**config.mk**
```make
export PLATFORM = ihp-sg13g2
export DESIGN_NAME = freq_meter
export DESIGN_NICKNAME = d
export VERILOG_FILES = /design/src/rtl/freq_meter.sv
export SDC_FILE = /design/constraint.sdc
export NUM_CORES = 1
export LEC_CHECK = 0
export BUFFER_PORTS_ARGS = -buffer_cell sg13g2_buf_2
export CORE_MARGIN = 25
export CORE_UTILIZATION = 30
export CTS_CLUSTER_DIAMETER = 80
export DETAILED_ROUTE_END_ITERATION = 8
export GPL_TIMING_DRIVEN = 0
export SYNTH_ARGS = -nofsm -noshare
export SYNTH_HDL_FRONTEND = slang
export SYNTH_SLANG_ARGS = --single-unit
```
**constraint.sdc**
```tcl
create_clock -name clk -period 1.6 [get_ports clk]
set_clock_uncertainty 0.05 [all_clocks]
set_input_delay 0.08 -clock clk [delete_from_list [all_inputs] [get_ports clk]]
set_output_delay 0.08 -clock clk [all_outputs]
set_load 0.01 [all_outputs]
```
**src/rtl/freq_meter.sv**
```systemverilog
`default_nettype none
// ============================================================================
// Module   : freq_meter
// Purpose  : Measures the period and high time of a slow asynchronous square
//            wave in clk cycles, with a stalled-input timeout.
// Revision : 1.0 - initial release
// ============================================================================
module freq_meter #(
  parameter int unsigned CNT_W   = 32,
  parameter int unsigned TIMEOUT = 50000000
) (
  input  logic             clk,
  input  logic             rst,
  input  logic             sig_in_i,
  output logic [CNT_W-1:0] period_o,
  output logic [CNT_W-1:0] high_time_o,
  output logic             valid_o,
  output logic             stalled_o
);

  // Timeout threshold at counter width; TIMEOUT < 2^CNT_W keeps it exact.
  localparam logic [CNT_W-1:0] C_TIMEOUT = CNT_W'(TIMEOUT);
  localparam logic [CNT_W-1:0] C_ONE     = CNT_W'(1);

  typedef enum logic [0:0] {
    S_IDLE = 1'b0,
    S_MEAS = 1'b1
  } state_t;

  state_t           state_q;
  logic             s1_q;
  logic             s2_q;
  logic             s3_q;
  logic [CNT_W-1:0] cnt_q;
  logic [CNT_W-1:0] hcnt_q;
  logic [CNT_W-1:0] period_q;
  logic [CNT_W-1:0] high_time_q;
  logic             valid_q;
  logic             stalled_q;

  logic             rise_d;
  logic             timeout_d;
  logic [CNT_W-1:0] cnt_inc_d;
  logic [CNT_W-1:0] hcnt_inc_d;

  // Two-flop synchronizer plus a delayed copy for edge detection.
  always_ff @(posedge clk) begin
    if (rst) begin
      s1_q <= 1'b0;
      s2_q <= 1'b0;
      s3_q <= 1'b0;
    end else begin
      s1_q <= sig_in_i;
      s2_q <= s1_q;
      s3_q <= s2_q;
    end
  end

  // Edge detect, timeout compare and counter increments.
  always_comb begin
    rise_d     = s2_q & ~s3_q;
    timeout_d  = (cnt_q == C_TIMEOUT);
    cnt_inc_d  = cnt_q + C_ONE;
    hcnt_inc_d = hcnt_q + CNT_W'(s2_q);
  end

  // Measurement FSM: counts between rises, reports on rise, gives up at timeout.
  always_ff @(posedge clk) begin
    if (rst) begin
      state_q     <= S_IDLE;
      cnt_q       <= '0;
      hcnt_q      <= '0;
      period_q    <= '0;
      high_time_q <= '0;
      valid_q     <= 1'b0;
      stalled_q   <= 1'b1;
    end else begin
      valid_q <= 1'b0;
      case (state_q)
        S_IDLE: begin
          // First edge only opens a period; nothing complete to report yet.
          if (rise_d) begin
            cnt_q   <= C_ONE;
            hcnt_q  <= C_ONE;
            state_q <= S_MEAS;
          end
        end
        S_MEAS: begin
          // A rise takes priority over a timeout landing in the same cycle.
          if (rise_d) begin
            period_q    <= cnt_q;
            high_time_q <= hcnt_q;
            valid_q     <= 1'b1;
            stalled_q   <= 1'b0;
            cnt_q       <= C_ONE;
            hcnt_q      <= C_ONE;
          end else if (timeout_d) begin
            period_q    <= '0;
            high_time_q <= '0;
            stalled_q   <= 1'b1;
            cnt_q       <= '0;
            hcnt_q      <= '0;
            state_q     <= S_IDLE;
          end else begin
            cnt_q  <= cnt_inc_d;
            hcnt_q <= hcnt_inc_d;
          end
        end
        default: begin
          state_q <= S_IDLE;
          cnt_q   <= '0;
          hcnt_q  <= '0;
        end
      endcase
    end
  end

  assign period_o    = period_q;
  assign high_time_o = high_time_q;
  assign valid_o     = valid_q;
  assign stalled_o   = stalled_q;

endmodule
`default_nettype wire

```
After elaboration in Yosys (flattened, before gate mapping)
Index checks and enable logic that the tools add are counted.

cells by class
  add/subtract/negate cells = 2
  multiply operators = 0
  div/mod/pow operators = 0
  magnitude comparators = 0
  equality and inequality tests = 2
  shift-type cells = 0
  mux-type cells = 16
  bitwise logic cells = 3
  reduce and logical (&&, ||, !) cells = 3

operators by type and width
  cell                   number
  $mux 32                8
  $pmux 32 s2            2
  $add 32x1->32          1
  $add 32x1->32 const B  1
  $eq 32x26->1 const B   1
  $mux 1                 5
  $ne 2x2->1 const B     1
  $not 1->1              2
  $pmux 1 s2             1
  $reduce_and 2->1       1
  $reduce_bool 2->1      1
  $reduce_or 2->1        1
  $and 1x1->1            1

storage, ports and cells
  flip-flop bits (word level) = 134
  bits in latches = 0
  RAM bits = 0
  bits in read-only memories = 0
  input port bits = 3
  output and inout bits = 66
  word-level logic and storage cells = 36
  memories = 0

Longest topological paths before layout
Gate-level depths: netlist of the first run.

  depth after elaboration = 4
  gate-level depth with buffers = 10

Worst setup path after synthesis of the first run
Ideal clock, no wire load.

  path type = register to register
  start point = register cnt_q[14]
  end point = register high_time_q[10] (netlist: high_time_o[10])
  library setup time = 119 ps
  arrival = 1295 ps
  data required time = 1431 ps
  slack = 137 ps
  cell stages (with the launch flop) = 10
  buffers on the path = 3
  clock period less this slack = 1463 ps
  path through = dfrbpq_1 > buf_8 > and4_1 > nand4_1 > nor4_2 > o21ai_1 > nor2b_1 > buf_8 > buf_8 > a21o_1

between the ends
  longest elaborated chain between the ends = 3

ends and longest elaborated chain
  element                             line  text
  from (decl)                         34    logic [CNT_W-1:0] cnt_q;
  from (signal assigned)              105   cnt_q <= cnt_inc_d;
  $eq 32x26->1                        62    timeout_d = (cnt_q == C_TIMEOUT);
  $reduce_bool 2->1 (no source line)  -
  $reduce_and 2->1 (no source line)   -
  to (signal assigned)                92    high_time_q <= hcnt_q;
  to (decl)                           37    logic [CNT_W-1:0] high_time_q;

No other way between the ends.
A chain may end at the register's enable or synchronous reset.

Worst setup path after layout of the first run
  start point = register cnt_q[23]
  end point = register cnt_q[20]

between the ends
  longest elaborated chain between the ends = 4

ends and longest elaborated chain
  element       line  text
  $eq 32x26->1  62
  $mux 32       97    end else if (timeout_d) begin
  $mux 32       90    if (rise_d) begin
  $pmux 32 s2   79    case (state_q)

No other way between the ends.

==> flow_metrics.tcl, run 1 <==
set metrics [dict create \
    outcome "complete, but fails checks" \
    failed_checks "fanout limit, setup timing" \
    grt_max_degree 17 \
    power_frac_comb_pct 3.5 \
    power_leakage_uw 1.52 \
    max_stage_delay_ns 0.24 \
    ys_ff_latch 134 \
    setup_viol 88 \
    synth_cell_types 32 \
    seqPwrFrac_pct 50.2 \
    hold_path.class "in -> reg" \
    avgSynthCellArea_sq_um 17.9 \
    fill_cells 2315 \
    grt_pass1_vias 5729 \
    routabilityCongestion 0.499 \
    wl_um 26300 \
    fin_nets 1011 \
    power_density_nw_per_um2 527 \
    drc 0 \
    synthTopCellsByArea "dfrbpq_1 (54%), a21o_1 (8.0%), and2_1 (5.6%)" \
    metal2_length_um 13800 \
    wl_metal3_um 11400 \
    slowest_stage "dfrbpq_1" \
    netlist_instances 675 \
    drt_pass1_iterations 4 \
    start_util_pct 30.7 \
    wl_metal4_um 1090 \
    yosysMostFrequentCell "dfrbpq_1" \
    diodes 0 \
    layout_min_cycle_time_ns 1.71 \
    cp-end-kind "flip-flop" \
    clkTransAtPathRegs_ns 0.03 \
    core_area_sq_um 39300 \
    drive_above_1_share_pct 24.9 \
    maxSlewViolCount 0 \
    clk_latency_ns 0.38 \
    die_w_um 251 \
    peakVddDrop_uv 28700 \
    synth_warnings 1 \
    layout_setup_ws_ns -0.109 \
    gr-total-overflow 0 \
    cts_tree "built" \
    report.final.hold_viol_count 0 \
    yosysTopAreaCellShare_pct 54.3 \
    setup_tns_ns -4.83 \
    ant_nets 0 \
    p_clk_share_pct 46.3 \
    cts_root_buf "buf_8" \
    cap_viol_max_count 0 \
    power.switching_uw 1390 \
    cp-start-kind "flip-flop" \
    ys_top_cells_by_count "dfrbpq_1 (134), a21o_1 (76), and2_1 (75)" \
    dp.cells 912 \
    seq_area_frac_synth_pct 54.3 \
    yosys.area.top_type "dfrbpq_1" \
    antenna_found_initial 0 \
    io_buffers 68 \
    io_pins 69 \
    path_buf_inv 7 \
    fin_crit_sh_pct 107 \
    vias_per_cell 5.51 \
    die_h_um 251 \
    hpwlAfterDp_um 18500 \
    path_class "reg -> reg" \
    path_cells "and3_1, nand4_1, buf_2, nor4_2, buf_2, buf_8, nor2_2, buf_8, buf_16, buf_8, buf_8, a21o_1, a21o_1" \
    track_usage_pct 5.49 \
    num_rows 52 \
    vias 5580 \
    drv_fanout 1 \
    drt_iter0_markers 216 \
    placed_area_sq_um 13900 \
    layoutNonFillerInstCount 1012 \
    wl_per_cell_um 26.0 \
    intPower_uw 7670 \
    grt_pass1_wl_um 39300 \
    synth_flop_cell "dfrbpq_1" \
    cts_buffers 49 \
    relSlewSlack_pct 87.8 \
    cp.required_ns 1.81 \
    worst_pin_slew_ns 0.306 \
    crit_top_cell "buf_8" \
    cp.arrival_ns 1.92 \
    swShare_pct 15.4 \
    clock_sinks 134 \
    clk_path_buf_depth 3 \
    critical_path.top_delay_family "buffers and inverters" \
    cp_max_fo 6 \
    syn2layout_area_growth_pct 42.1 \
    nWellTaps 0 \
    rsz0062_at_grt "true" \
    syn_area_sq_um 12100 \
    h-tree-depth 5 \
    fmax_ghz 0.585 \
    stdcell_area_sq_um 17200 \
    dieArea_sq_um 62900 \
]
[tightest hold or removal path, cell delays in order]
cell	delay (ns)
dlygate4sd3_1	0.36
buf_2	0.08
nor2b_1	0.06
[power by group through the flow]
stage | registers [uW] | logic [uW] | clock network, uW
after global placement | 4580 | 182 | 0
after global routing | 4550 | 344 | 4440
after detailed placement | 4580 | 201 | 0
after CTS | 4550 | 271 | 4260
after floorplan | 4580 | 139 | 0
final | 4550 | 315 | 4200
[routing by layer]
metal / up-vias / part of all wire, % / global-route usage [%]
Metal1: 2965 / - / -
Metal3: 127 / 43 / 8.78
Metal4: 0 / 4.1 / 0
Metal5: - / 0 / 0
Metal2: 2488 / 53 / 13.7
[metrics by stage]
stage	hold slack (ns)	worst slack (ns)	utilization, %	total power, uW
final	0.195	-0.109	43.7	9070
after CTS	0.187	-0.0645	41.7	9080
after detailed placement	0.194	-0.589	35.4	4790
after floorplan	0.120	0.137	-	4720
after global routing	0.154	-0.187	43.7	9330
after global placement	0.193	-0.0679	34.8	4770
[cell families (layout without fill, tap and decap cells)]
family	count (synthesis)	count (layout)	share of synthesized area (%)
compound gates	164	164	15.1
xor+xnor	20	20	2.40
mux	2	2	0.300
buf+inv	89	293	7.10
flops	134	134	54.3
other cells	1	134	0.0600
simple gates	265	265	20.8
[area by class of cell]
class | count | area, sq um | share of cell area (%)
Sequential cell | 134 | 6570 | 38.2
Tie cell | 134 | 973 | 5.66
Multi-Input combinational cell | 451 | 4890 | 28.4
Buffer | 56 | 900 | 5.23
Clock buffer | 49 | 1500 | 8.75
Inverter | 29 | 158 | 0.918
Clock inverter | 6 | 32.7 | 0.190
Timing Repair Buffer | 153 | 2160 | 12.6
[flip-flops by register name, indices dropped and copies added, names as in the netlist]
register	cells
high_time_o	32
stalled_o	1
s2_q	1
hcnt_q	32
state_q	1
cnt_q	32
s1_q	1
period_o	32
valid_o	1
s3_q	1
[placed cells by master (no fill, tap or decap)]
cell type      synthesis  final
nor2b_2                0      1
and3_1                 8      8
buf_2                 10     88
nand2_1               34     31
nor3_1                22     10
a22oi_1                3      3
buf_1                 31     68
xnor2_1                8      8
nor4_2                 4      6
mux2_1                 2      2
tiehi                  1    134
nor2b_1                7      6
nor3_2                 2     14
nor2_1                31     29
nand3b_1               3      3
and2_2                 0      1
xor2_1                12     12
nand3_1               14     14
buf_16                 0     43
nand2_2                1      4
dfrbpq_1             134    129
or2_1                  6      6
o21ai_1               42     42
dfrbpq_2               0      5
nor4_1                 8      6
nand2b_2               0      2
and2_1                75     74
a21oi_1               33     18
buf_4                  7      6
nand2b_1               5      3
inv_1                 29     35
a21o_1                76     76
nand4_1               34     34
and4_1                 7      7
a21oi_2               10     25
nor2_2                 4      6
buf_8                 12     51
dlygate4sd3_1          0      2
[final timing paths]
| kind | from | to | slack, ns | cells after the start |
|---|---|---|---|---|
| setup / recovery | cnt_q[23]$_SDFFE_PP0P_ | cnt_q[20]$_SDFFE_PP0P_ | -0.11 | 13 |
| hold / removal | sig_in_i | s1_q$_SDFF_PP0_ | 0.19 | 3 |
| setup reg to reg | cnt_q[23]$_SDFFE_PP0P_ | cnt_q[20]$_SDFFE_PP0P_ | -0.11 | 13 |
| hold reg to reg | s1_q$_SDFF_PP0_ | s2_q$_SDFF_PP0_ | 0.22 | 1 |
[repair_timing]
item | CTS | global route
hold buffers | 2 | 0
endpoints found under the setup margin | 116 | 116
gates resized for setup | 84 | 75
endpoints found under the hold margin | 4 | 0
setup buffers | 20 | 29
pin swaps | 48 | 45
Power figures use the tool's default switching activity.
==> inputs of run 2 (changes only) <==
--- a/config.mk
+++ b/config.mk
@@ -5,6 +5,7 @@
 export SDC_FILE = /design/constraint.sdc
 export NUM_CORES = 1
 export LEC_CHECK = 0
+export ABC_AREA = 1
 export BUFFER_PORTS_ARGS = -buffer_cell sg13g2_buf_2
 export CORE_MARGIN = 25
 export CORE_UTILIZATION = 30
==> flow_metrics.tcl, run 2 <==
set metrics [dict create \
    gr-total-overflow 0 \
    io_pins 69 \
    worst_hold_slack_ns 0.182 \
    io_buffers 67 \
    ff2ff_setup_slack_ns -0.87 \
    power_density_nw_per_um2 551 \
    grt_pass1_wl_um 42600 \
    yosys.area.top_type "dfrbpq_1" \
    drt_pass1_iterations 4 \
    layout_setup_ws_ns -0.874 \
    clk_latency_ns 0.37 \
    dieArea_sq_um 59200 \
    yosysTopAreaCellShare_pct 58.6 \
    nWellTaps 0 \
    wl_per_cell_um 25.2 \
    drt_iter0_markers 260 \
    fin_nets 1091 \
    worst_pin_slew_ns 0.296 \
    relSlewSlack_pct 88.2 \
    cp-start-kind "flip-flop" \
    slowest_stage "dfrbpq_2" \
    drv_fanout 1 \
    failed_checks "fanout limit, setup timing" \
    diodes 0 \
    vias_per_cell 5.37 \
    fmax_ghz 0.404 \
    hpwlAfterDp_um 18700 \
    cts_buffers 49 \
    drive_above_1_share_pct 26.0 \
    vias 5872 \
    maxSlewViolCount 0 \
    dp.cells 924 \
    synthTopCellsByArea "dfrbpq_1 (59%), nor2_1 (7.6%), a22oi_1 (6.2%)" \
    ys_ff_latch 134 \
    total_power_uw 9010 \
    cap_viol_max_count 0 \
    drc 0 \
    grt_max_degree 17 \
    power_leakage_uw 1.35 \
    hold_path.class "in -> reg" \
    stdcell_area_sq_um 16400 \
    ant_nets 0 \
    clkTransAtPathRegs_ns 0.03 \
    cp-end-kind "flip-flop" \
    netlist_instances 687 \
    synth_warnings 1 \
    placed_area_sq_um 13100 \
    clk_path_buf_depth 3 \
    mostFrequentLayoutCell "tiehi" \
    rsz0062_at_grt "true" \
    peakVddDrop_uv 12800 \
    antenna_found_initial 0 \
    fill_cells 2157 \
    synth_cell_types 28 \
    h-tree-depth 5 \
    wl_um 27500 \
    track_usage_pct 6.35 \
    report.final.hold_viol_count 0 \
    start_util_pct 30.8 \
    avgSynthCellArea_sq_um 16.3 \
    synth_flop_cell "dfrbpq_1" \
    layoutNonFillerInstCount 1093 \
    routabilityCongestion 0.501 \
    setup_viol 106 \
    yosysMostFrequentCell "dfrbpq_1" \
    core_area_sq_um 36400 \
    syn_area_sq_um 11200 \
    path_class "reg -> reg" \
    cts_tree "built" \
    syn2layout_area_growth_pct 46.1 \
    layout_min_cycle_time_ns 2.47 \
    cp.required_ns 1.78 \
    cp.arrival_ns 2.66 \
    num_rows 50 \
    outcome "complete, but fails checks" \
    ys_top_cells_by_count "dfrbpq_1 (134), nor2_1 (118), nand2_1 (90)" \
    seq_area_frac_synth_pct 58.6 \
    cp_max_fo 4 \
    die_w_um 243 \
    grt_pass1_vias 6069 \
    cts_root_buf "buf_8" \
    clock_sinks 134 \
    fin_crit_sh_pct 155 \
    die_h_um 243 \
    final_cell_mix "tiehi (134), dfrbpq_1 (123), buf_1 (121)" \
    max_stage_delay_ns 0.20 \
]
run 2: path summary, 6_finish.rpt:
check / start / end / depth (start not counted)
max reg2reg: cnt_q[1]$_SDFFE_PP0P_ / cnt_q[30]$_SDFFE_PP0P_ / 27
min: sig_in_i / s1_q$_SDFF_PP0_ / 3
min reg2reg: high_time_o[7]$_SDFFE_PP0P_ / high_time_o[7]$_SDFFE_PP0P_ / 2
max: cnt_q[1]$_SDFFE_PP0P_ / cnt_q[30]$_SDFFE_PP0P_ / 27
run 2: area by class of cell:
| class | count | area (sq um) | area share, % |
|---|---|---|---|
| plain buffers | 37 | 425 | 2.60 |
| clock buffers | 50 | 1510 | 9.24 |
| clock inverters | 6 | 32.7 | 0.200 |
| inverters | 70 | 415 | 2.54 |
| multi-input cells | 444 | 4230 | 25.9 |
| flip-flops and latches | 134 | 6580 | 40.3 |
| tie cells | 134 | 973 | 5.94 |
| repair buffers | 218 | 2180 | 13.4 |
run 2: cell families (layout without fill, tap and decap cells):
logic type | Yosys count | in the layout | synth area share [%]
other | 1 | 134 | 0.0648
xor gates and xnor gates | 1 | 1 | 0.130
and+or+nand+nor | 308 | 308 | 22.5
AOI/OAI and AO/OA | 135 | 135 | 12.5
buffers and inverters | 108 | 381 | 6.17
DFF | 134 | 134 | 58.6
run 2: critical path, delay by kind of cell (launching register included):
kind                   cells  cell delay (ns)
buffers and inverters      6             0.34
flip-flops                 1             0.20
AND/OR/NAND/NOR           21             1.75
run 2: what timing repair did:
action | in CTS | in global routing
pin swaps | 34 | 59
resized for setup | 99 | 68
hold buffers | 2 | 0
hold endpoints to repair | 5 | 0
endpoints found under the setup margin | 116 | 121
setup buffers | 141 | 47
run 2: power by group:
group,internal [uW],switching [uW]
clock network,2980,1240
registers,4550,3.13
logic,73.9,159
total,7600,1400
run 2: through the flow:
stage / TNS [ns] / utilization [%] / setup WS [ns]
detailed placement: -65.74 / 36.1 / -1.33
floorplan: -8.41 / - / -0.774
global route: -47.74 / 45.0 / -1.03
finish: -33.00 / 45.0 / -0.874
global placement: -57.05 / 35.3 / -1.23
CTS: -22.72 / 44.5 / -0.788
run 2: per-layer routing:
| metal | vias to the layer above | routed length (um) | track usage [%] |
|---|---|---|---|
| Metal1 | 3108 | - | - |
| Metal2 | 2607 | 14500 | 15.9 |
| Metal3 | 157 | 11800 | 9.74 |
| Metal4 | 0 | 1240 | 0.436 |
| Metal5 | - | 0 | 0 |
==> inputs of run 3 (changes only) <==
--- a/config.mk
+++ b/config.mk
@@ -5,13 +5,13 @@
 export SDC_FILE = /design/constraint.sdc
 export NUM_CORES = 1
 export LEC_CHECK = 0
-export ABC_AREA = 1
 export BUFFER_PORTS_ARGS = -buffer_cell sg13g2_buf_2
 export CORE_MARGIN = 25
 export CORE_UTILIZATION = 30
 export CTS_CLUSTER_DIAMETER = 80
 export DETAILED_ROUTE_END_ITERATION = 8
 export GPL_TIMING_DRIVEN = 0
+export PLACE_DENSITY = 0.58
 export SYNTH_ARGS = -nofsm -noshare
 export SYNTH_HDL_FRONTEND = slang
 export SYNTH_SLANG_ARGS = --single-unit
==> flow_metrics.tcl, run 3 (synthesis results as in run 1) <==
set metrics [dict create \
    hpwlAfterDp_um 19000 \
    max_stage_delay_ns 0.19 \
    cts_root_buf "buf_8" \
    holdCritStartpoint "sig_in_i" \
    path_cells "buf_8, and4_1, nand4_1, buf_4, nor4_2, buf_2, buf_1, nor2_2, buf_8, buf_16, buf_16, buf_16, a21o_1, a21o_1" \
    vias 5505 \
    power_density_nw_per_um2 527 \
    syn2layout_area_growth_pct 42.7 \
    layout_min_cycle_time_ns 1.65 \
    clkTransAtPathRegs_ns 0.02 \
    relSlewSlack_pct 86.2 \
    cp_max_fo 6 \
    grt_pass1_wl_um 39700 \
    clock_sinks 134 \
    ant_nets 0 \
    io_pins 69 \
    report.final.hold_viol_count 0 \
    cap_viol_max_count 0 \
    crit_top_cell "buf_16" \
    antenna_found_initial 0 \
    fmax_ghz 0.606 \
    mostFrequentLayoutCell "tiehi" \
    failed_checks "fanout limit, setup timing" \
    num_rows 52 \
    die_w_um 251 \
    gr-total-overflow 0 \
    cts_tree "built" \
    startpoint "cnt_q[14]$_SDFFE_PP0P_" \
    wl_metal4_um 335 \
    dp_slack_ns -0.599 \
    setup_viol 70 \
    layout_setup_ws_ns -0.0496 \
    drive_above_1_share_pct 26.0 \
    cts_buffers 49 \
    drv_fanout 1 \
    power_leakage_uw 1.51 \
    wl_per_cell_um 26.3 \
    rsz0062_at_grt "true" \
    peakVddDrop_uv 6730 \
    fin_crit_sh_pct 103 \
    grt_pass1_vias 5724 \
    cp-start-kind "flip-flop" \
    clk_path_buf_depth 3 \
    fin_nets 1003 \
    die_h_um 251 \
    critical_path.top_delay_family "buffers and inverters" \
    path_class "reg -> reg" \
    drt_pass1_iterations 4 \
    routabilityCongestion 0.503 \
    cp-end-kind "flip-flop" \
    total_power_uw 9100 \
    reg2reg_from "cnt_q[14]$_SDFFE_PP0P_" \
    core_area_sq_um 39300 \
    io_buffers 68 \
    metal2_length_um 14100 \
    clk_latency_ns 0.38 \
    final_cell_mix "tiehi (134), dfrbpq_1 (128), buf_2 (91)" \
    h-tree-depth 5 \
    path_buf_inv 8 \
    grt_max_degree 17 \
    wl_um 26400 \
    placed_area_sq_um 13900 \
    nWellTaps 0 \
    vias_per_cell 5.48 \
    wl_metal3_um 11900 \
    hold_path.class "in -> reg" \
    slowest_stage "dfrbpq_1" \
    track_usage_pct 5.56 \
    cp.arrival_ns 1.86 \
    start_util_pct 30.7 \
    worst_pin_slew_ns 0.345 \
    stdcell_area_sq_um 17300 \
    outcome "complete, but fails checks" \
    cp.required_ns 1.81 \
    drc 0 \
    dieArea_sq_um 62900 \
    drt_iter0_markers 214 \
    maxSlewViolCount 0 \
    diodes 0 \
]
## run 3: power breakdown
| part | switching (uW) | total [uW] | internal, uW |
|---|---|---|---|
| sequential | 2.30 | 4550 | 4550 |
| clock | 1240 | 4220 | 2970 |
| combinational | 170 | 334 | 164 |
| total | 1420 | 9100 | 7680 |
## run 3: path summary, 6_finish.rpt
check	to	slack [ns]	cells after the start
min reg2reg	s2_q$_SDFF_PP0_	0.21	1
max	cnt_q[22]$_SDFFE_PP0P_	-0.05	14
min	s1_q$_SDFF_PP0_	0.18	3
max reg2reg	cnt_q[22]$_SDFFE_PP0P_	-0.05	14
## run 3: stage by stage
stage | util (%) | hold WS, ns | setup TNS [ns] | instances
3_5_place_dp | 35.4 | 0.186 | -48.75 | 912
2_1_floorplan | - | 0.120 | 0 | 808
6_report | 43.9 | 0.180 | -1.07 | 1004
3_3_place_gp | 34.8 | 0.185 | -3.37 | 876
4_1_cts | 41.9 | 0.183 | -2.51 | 990
5_1_grt | 43.9 | 0.117 | -11.80 | 1004
## run 3: worst register-to-register path: cells and delay by family, from the launching register on
family	cells	stage delay, ns
buffers and inverters	8	0.70
AND/OR/NAND/NOR	4	0.39
AO/OA/AOI/OAI	2	0.21
flip-flops	1	0.19
## run 3: final cells by class
type                    instances  area (sq um)
flip-flops and latches        134          6580
repair buffers                144          2140
plain buffers                  57           963
inverters                      29           158
clock inverters                 6          32.7
clock buffers                  49          1500
tie cells                     134           973
multi-input cells             451          4910
fillers                      2368         22100
## run 3: repair_timing
item                                   in CTS  in global routing
hold buffers                                2                  0
setup endpoints to repair                 116                113
setup buffers                              22                 18
resized for setup                          93                 80
endpoints found under the hold margin       4                  0
pin swaps                                  56                 46
## run 3: layer usage
metal	up-vias	track usage, %	share of wire, %
Metal5	-	0	0.12
Metal4	3	0.0763	1.3
Metal1	2958	-	-
Metal3	69	9.18	45
Metal2	2475	13.4	54
